[src/rtl/mdu_hilo_pkg.sv]
// Shared ALU control codes for the multiply/divide unit and its decoder.
// Helpers classify a code as a multiply, a divide or a signed operation.
package mdu_hilo_pkg;

    localparam logic [4:0] MULT_CONTROL  = 5'b10000;
    localparam logic [4:0] MULTU_CONTROL = 5'b10001;
    localparam logic [4:0] DIV_CONTROL   = 5'b10010;
    localparam logic [4:0] DIVU_CONTROL  = 5'b10011;
    localparam logic [4:0] MTHI_CONTROL  = 5'b10100;
    localparam logic [4:0] MTLO_CONTROL  = 5'b10101;

    function automatic logic is_mul_code(input logic [4:0] code);
        return (code == MULT_CONTROL) || (code == MULTU_CONTROL);
    endfunction

    function automatic logic is_div_code(input logic [4:0] code);
        return (code == DIV_CONTROL) || (code == DIVU_CONTROL);
    endfunction

    function automatic logic is_signed_code(input logic [4:0] code);
        return (code == MULT_CONTROL) || (code == DIV_CONTROL);
    endfunction

endpackage

[src/rtl/mdu_hilo_div_radix2.sv]
// Iterative unsigned restoring divider: one quotient bit per cycle.
// Operands latch on start; abort drops any partial result.
module div_radix2 #(
    parameter int WIDTH = 32,
    parameter int ITERS = 32
) (
    input  logic             clk,
    input  logic             rst,
    input  logic             start,
    input  logic             abort,
    input  logic [WIDTH-1:0] dividend,
    input  logic [WIDTH-1:0] divisor,
    output logic             busy,
    output logic             last,
    output logic [WIDTH-1:0] quotient,
    output logic [WIDTH-1:0] remainder
);

    localparam int CW = $clog2(ITERS);
    localparam logic [CW-1:0] LAST_CNT = CW'(ITERS - 1);

    logic [WIDTH-1:0] quo_q, quo_d;
    logic [WIDTH-1:0] rem_q, rem_d;
    logic [WIDTH-1:0] dvs_q, dvs_d;
    logic [CW-1:0]    cnt_q, cnt_d;
    logic             busy_q, busy_d;
    logic [WIDTH:0]   shifted;
    logic [WIDTH-1:0] trial;

    // The partial remainder is below the divisor, so one extra bit holds the shifted value.
    assign shifted = {rem_q, quo_q[WIDTH-1]};
    assign trial   = shifted[WIDTH-1:0] - dvs_q;

    always_comb begin
        quo_d  = quo_q;
        rem_d  = rem_q;
        dvs_d  = dvs_q;
        cnt_d  = cnt_q;
        busy_d = busy_q;
        if (abort) begin
            busy_d = 1'b0;
            cnt_d  = '0;
        end else if (start) begin
            quo_d  = dividend;
            rem_d  = '0;
            dvs_d  = divisor;
            cnt_d  = '0;
            busy_d = 1'b1;
        end else if (busy_q) begin
            if (shifted >= {1'b0, dvs_q}) begin
                rem_d = trial;
                quo_d = {quo_q[WIDTH-2:0], 1'b1};
            end else begin
                rem_d = shifted[WIDTH-1:0];
                quo_d = {quo_q[WIDTH-2:0], 1'b0};
            end
            if (cnt_q == LAST_CNT) begin
                busy_d = 1'b0;
                cnt_d  = '0;
            end else begin
                cnt_d = cnt_q + 1'b1;
            end
        end
    end

    always_ff @(posedge clk) begin
        if (rst) begin
            quo_q  <= '0;
            rem_q  <= '0;
            dvs_q  <= '0;
            cnt_q  <= '0;
            busy_q <= 1'b0;
        end else begin
            quo_q  <= quo_d;
            rem_q  <= rem_d;
            dvs_q  <= dvs_d;
            cnt_q  <= cnt_d;
            busy_q <= busy_d;
        end
    end

    assign busy      = busy_q;
    assign last      = busy_q && (cnt_q == LAST_CNT);
    assign quotient  = quo_q;
    assign remainder = rem_q;

endmodule

[src/rtl/mdu_hilo.sv]
// EX-stage multiply/divide unit owning HI/LO; stalls upstream while busy.
// Divides run on magnitudes in div_radix2 and are sign-corrected in FIX.
module mdu_hilo
    import mdu_hilo_pkg::*;
#(
    parameter int WIDTH     = 32,
    parameter int DIV_ITERS = 32
) (
    input  logic             clk,
    input  logic             rst,
    input  logic             valid,
    input  logic [4:0]       aluctrl,
    input  logic [WIDTH-1:0] a,
    input  logic [WIDTH-1:0] b,
    input  logic             flush,
    output logic             stall,
    output logic             done,
    output logic [WIDTH-1:0] hi,
    output logic [WIDTH-1:0] lo
);

    typedef enum logic [1:0] {S_IDLE, S_MUL, S_DIV, S_FIX} state_t;

    state_t           state_q, state_d;
    logic [WIDTH-1:0] hi_q, hi_d, lo_q, lo_d;
    logic [WIDTH-1:0] op_a_q, op_a_d, op_b_q, op_b_d;
    logic             sgn_q, sgn_d;
    logic             quo_neg_q, quo_neg_d, rem_neg_q, rem_neg_d;

    logic             accept, signed_op, div_start;
    logic             div_busy, div_last;
    logic [WIDTH-1:0] abs_a, abs_b, div_quo, div_rem;
    logic [2*WIDTH-1:0] ext_a, ext_b, product;

    assign accept    = valid && (state_q == S_IDLE) && !flush;
    assign signed_op = is_signed_code(aluctrl);
    assign abs_a     = (signed_op && a[WIDTH-1]) ? -a : a;
    assign abs_b     = (signed_op && b[WIDTH-1]) ? -b : b;

    // Extending both operands to 2*WIDTH makes one truncated multiply serve MULT and MULTU.
    assign ext_a   = sgn_q ? {{WIDTH{op_a_q[WIDTH-1]}}, op_a_q} : {{WIDTH{1'b0}}, op_a_q};
    assign ext_b   = sgn_q ? {{WIDTH{op_b_q[WIDTH-1]}}, op_b_q} : {{WIDTH{1'b0}}, op_b_q};
    assign product = ext_a * ext_b;

    assign div_start = accept && is_div_code(aluctrl);

    div_radix2 #(.WIDTH(WIDTH), .ITERS(DIV_ITERS)) u_div (
        .clk      (clk),
        .rst      (rst),
        .start    (div_start),
        .abort    (flush),
        .dividend (abs_a),
        .divisor  (abs_b),
        .busy     (div_busy),
        .last     (div_last),
        .quotient (div_quo),
        .remainder(div_rem)
    );

    always_comb begin
        state_d   = state_q;
        hi_d      = hi_q;
        lo_d      = lo_q;
        op_a_d    = op_a_q;
        op_b_d    = op_b_q;
        sgn_d     = sgn_q;
        quo_neg_d = quo_neg_q;
        rem_neg_d = rem_neg_q;
        stall     = 1'b0;
        done      = 1'b0;
        unique case (state_q)
            S_IDLE: begin
                if (accept) begin
                    if (is_mul_code(aluctrl)) begin
                        stall   = 1'b1;
                        state_d = S_MUL;
                        op_a_d  = a;
                        op_b_d  = b;
                        sgn_d   = signed_op;
                    end else if (is_div_code(aluctrl)) begin
                        stall     = 1'b1;
                        state_d   = S_DIV;
                        quo_neg_d = signed_op && (a[WIDTH-1] ^ b[WIDTH-1]);
                        rem_neg_d = signed_op && a[WIDTH-1];
                    end else if (aluctrl == MTHI_CONTROL) begin
                        hi_d = a;
                    end else if (aluctrl == MTLO_CONTROL) begin
                        lo_d = a;
                    end
                end
            end
            S_MUL: begin
                state_d = S_IDLE;
                if (!flush) begin
                    done         = 1'b1;
                    {hi_d, lo_d} = product;
                end
            end
            S_DIV: begin
                if (flush) begin
                    state_d = S_IDLE;
                end else begin
                    stall = 1'b1;
                    if (div_last) state_d = S_FIX;
                end
            end
            S_FIX: begin
                state_d = S_IDLE;
                if (!flush) begin
                    done = 1'b1;
                    lo_d = quo_neg_q ? -div_quo : div_quo;
                    hi_d = rem_neg_q ? -div_rem : div_rem;
                end
            end
            default: state_d = S_IDLE;
        endcase
    end

    always_ff @(posedge clk) begin
        if (rst) begin
            state_q   <= S_IDLE;
            hi_q      <= '0;
            lo_q      <= '0;
            op_a_q    <= '0;
            op_b_q    <= '0;
            sgn_q     <= 1'b0;
            quo_neg_q <= 1'b0;
            rem_neg_q <= 1'b0;
        end else begin
            state_q   <= state_d;
            hi_q      <= hi_d;
            lo_q      <= lo_d;
            op_a_q    <= op_a_d;
            op_b_q    <= op_b_d;
            sgn_q     <= sgn_d;
            quo_neg_q <= quo_neg_d;
            rem_neg_q <= rem_neg_d;
        end
    end

    assign hi = hi_q;
    assign lo = lo_q;

endmodule

[config.mk]
export PLATFORM = asap7
export DESIGN_NAME = mdu_hilo
export DESIGN_NICKNAME = d
export VERILOG_FILES = /design/src/rtl/mdu_hilo_pkg.sv /design/src/rtl/mdu_hilo_div_radix2.sv /design/src/rtl/mdu_hilo.sv
export SDC_FILE = /design/constraint.sdc
export NUM_CORES = 2
export LEC_CHECK = 0
export ABC_CLOCK_PERIOD_IN_PS = 1315
export BUFFER_PORTS_ARGS = -buffer_cell BUFx2_ASAP7_75t_R
export CAP_MARGIN = 20
export CORE_MARGIN = 3
export CORE_UTILIZATION = 62
export CORNER = BC
export CTS_CLUSTER_SIZE = 25
export DETAILED_ROUTE_END_ITERATION = 10
export GPL_ROUTABILITY_DRIVEN = 0
export GPL_TIMING_DRIVEN = 0
export PLACE_DENSITY = 0.81
export SETUP_SLACK_MARGIN = 2.0
export SLEW_MARGIN = 25
export SYNTH_ARGS = -nofsm -noshare
export SYNTH_HDL_FRONTEND = slang
export SYNTH_SLANG_ARGS = --single-unit
[constraint.sdc]
# times in ps, capacitances in fF
create_clock -name clk -period 1315 [get_ports clk]
set_clock_uncertainty 5 [all_clocks]
set_input_delay 131.5 -clock clk [delete_from_list [all_inputs] [get_ports clk]]
set_output_delay 131.5 -clock clk [all_outputs]
set_load 0.5 [all_outputs]
==> impl_metrics.toml <==
[timing]
fin_hold_ws_ps = 31.8
maxSlewHeadroom_pct = 49.2
setup_tns_ps = 0
min_period_ps = 1245
drv_slew = 0
tightest_slew_ps = 162
finalHoldViolCount = 0
timing.final.crit_share_pct = 94.7
rsz0062_at_grt = "no"
achievable-frequency_mhz = 803
final-setup-viol-count = 0

[place]
dp_hpwl_mm = 22.4
dpl_cell_area_sq_um = 910
dp.cells = 8606
numPortBuffers = 136

[routing]
vias_per_cell = 7.78
wl_m4_mm = 5.63
wl_m3_mm = 12.5
dr_total_vias = 67100
wl_m2_mm = 6.34
drc_errors = 0
drt-total-wl_mm = 25.9
initialDrtViolationCount = 1764
ant_nets = 0
first_pass_iters = 5
wl_per_cell_um = 3.00

[global_routing]
grt_use_total_pct = 16.0
grt_pass1_vias = 61800
overflow = 0
grt_pass1_wl_mm = 37.5
grt_max_degree = 25

[yosys]
synth_cell_types = 38
synth_fp_nets = 9399
synth_seq_cells = 235
yosys-top-cells-area = "FAx1 (28%), XNOR2x2 (11%), INVx1 (11%)"
synth_top_area_cell = "FAx1"
synth.yosys.seq_area_share_pct = 7.70
synth_cells = 8119
syn_area_sq_um = 889
synth-main-ff-cell = "DFFHQNx1"
synth_top_area_share_pct = 27.7
syn_avg_cell_area_sq_um = 0.110
async_flop_share_pct = 0
synth_warnings = 1

[clocking]
cts_repair_resize_count = 0
clock_latency_ps = 66
ctsHoldBuffers = 0
h-tree-depth = 1
cts_tree = "built"
cts_buffer_depth = 3
clkSlewWorstSetupHoldPaths_ps = 19
cts_root_buf = "BUFx8"
clock_sinks = 235
cts_setup_buffers = 0
numCtsBuffers = 14

[critical_path]
startpoint_type = "flop"
critPathCapture = "hi[30]"
worst-path-buf-inv = 14
path_depth = 37
reg2reg_from = "sgn_q"
critPathCaptureType = "flop"
critPathMaxStageDelay_ps = 103
cp_slowest_cell = "FAx1"
r2r_cells = 37
crit_required_ps = 1366
cp_common_cell = "FAx1"
crit_arrival_ps = 1296
reg2reg_to = "hi[30]"
crit_fanout = 10
r2r_slack_ps = 70
critPathLaunch = "sgn_q"
crit_type = "flop to flop"
crit_family = "adder cells"

[finish]
fin_nets = 9554
fin_area_sq_um = 916
n_fill_cell = 7377
syn_to_final_growth_pct = 2.94
drive_gt1_share_pct = 30.4
fin_cells = 8628
diodes = 0

[worst_hold_path]
min_path_type = "flop to flop"

[power]
power.density_nw_per_um2 = 702
p_clk_share_pct = 33.5
seq_power_share_pct = 43.1
total_power_uw = 642
vdd_drop_max_v = 0.00109
leakagePower_uw = 0.708
swShare_pct = 28.6
combPwrFrac_pct = 23.5
internal-power_uw = 458
p_sw_uw = 184

[run]
drv_cap = 0

[outcome]
status = "finished, final reports clean"

[floorplanning]
die_h_um = 43.9
die_area_sq_um = 1930
ios = 139
start_util_pct = 62.7
die_width_um = 43.9
rows = 139
core_sq_um = 1420
## cell usage after synthesis, types with 3 or more instances
cell / instances
OA31x2: 4
OA22x2: 4
OA21x2: 128
OAI22x1: 14
NAND3x1: 7
OR5x1: 9
AO222x2: 21
OA222x2: 3
AND3x1: 125
AND5x1: 8
AO221x1: 50
FAx1: 1207
NAND2x1: 269
BUFx2: 449
AO32x1: 12
MAJx2: 230
OA211x2: 194
AOI22x1: 5
AND2x2: 215
OR2x2: 207
AOI21x1: 26
AO21x1: 170
OR3x1: 138
AOI211x1: 18
AO22x1: 13
XNOR2x2: 631
INVx1: 2292
OAI21x1: 55
DFFHQNx1: 235
AND4x1: 20
OR4x1: 12
NOR2x1: 1071
XOR2x2: 268
## cells by family after synthesis
logic type,count (synthesis),synth area share (%)
buffers and inverters,2742,15.0
xor gates and xnor gates,899,16.2
and+or+nand+nor,2083,20.7
AOI/OAI and AO/OA,723,9.37
adders and majority gates,1437,31.1
DFF,235,7.70
## routing by layer
layer,global-route usage [%],part of all wire (%),vias to the layer above
M1,-,-,21300
M2,32.8,24,37400
M3,32.5,48,7292
M4,8.28,22,939
M5,4.56,5.1,82
M6,0.0664,0.30,10
M7,0.0720,0.13,-
## how the worst min path moves through the flow
| stage | from | end | slack, ps | cells past startpoint |
|---|---|---|---|---|
| 6_report | hi[20] | hi[20] | 32 | 1 |
| 5_1_grt | hi[27] | hi[27] | 32 | 1 |
| 4_1_cts | hi[27] | hi[27] | 32 | 1 |
| 3_5_place_dp | hi[27] | hi[27] | 31 | 1 |
| 3_3_place_gp | hi[27] | hi[27] | 31 | 1 |
| 2_1_floorplan | hi[20] | hi[20] | 30 | 1 |
## cells in the final DEF (no fill, tap or decap), drive strengths merged, types with 9 or more instances in the layout
cell,count
INV,2293
FA,1207
NOR2,1071
XNOR2,631
BUF,610
NAND2,269
XOR2,268
DFFHQN,235
MAJ,230
AND2,215
OR2,207
OA211,194
AO21,170
OR3,138
OA21,128
AND3,125
OAI21,55
AO221,50
AOI21,26
AO222,21
AND4,20
AOI211,18
OAI22,14
AO22,13
OR4,12
AO32,12
OR5,9
## state kept, by name, indices dropped and copies added, names as in the netlist
signal,flops
hi,32
u_div.remainder,32
u_div.dvs_q,32
u_div.quotient,32
sgn_q,1
op_a_q,32
quo_neg_q,1
op_b_q,32
state_q,2
u_div.cnt_q,5
u_div.busy,1
lo,32
rem_neg_q,1
## cell type report
class                   count  area [sq um]  share of cell area (%)
flip-flops and latches    235          68.5                    7.48
clock buffers              21          5.38                   0.588
inverters                2292           100                    11.0
repair buffers            139          10.4                    1.14
clock inverters             1         0.146                  0.0159
multi-input cells        5142           688                    75.1
well taps                 348          10.1                    1.11
plain buffers             450          32.8                    3.58
## per-stage QoR
stage          worst slack (ps)  util, %
3_5_place_dp               90.3     64.2
2_1_floorplan               245        -
6_report                   69.6     64.5
3_3_place_gp               54.5     64.1
5_1_grt                    45.7     64.5
4_1_cts                    94.5     64.5
## power groups by stage
stage	Combinational (uW)	Clock [uW]	Sequential (uW)
2_1_floorplan	117	0	285
3_3_place_gp	147	0	286
3_5_place_dp	148	0	286
4_1_cts	148	212	277
5_1_grt	153	219	277
6_report	151	215	277
Note: power is estimated with default switching activity, not from simulation.
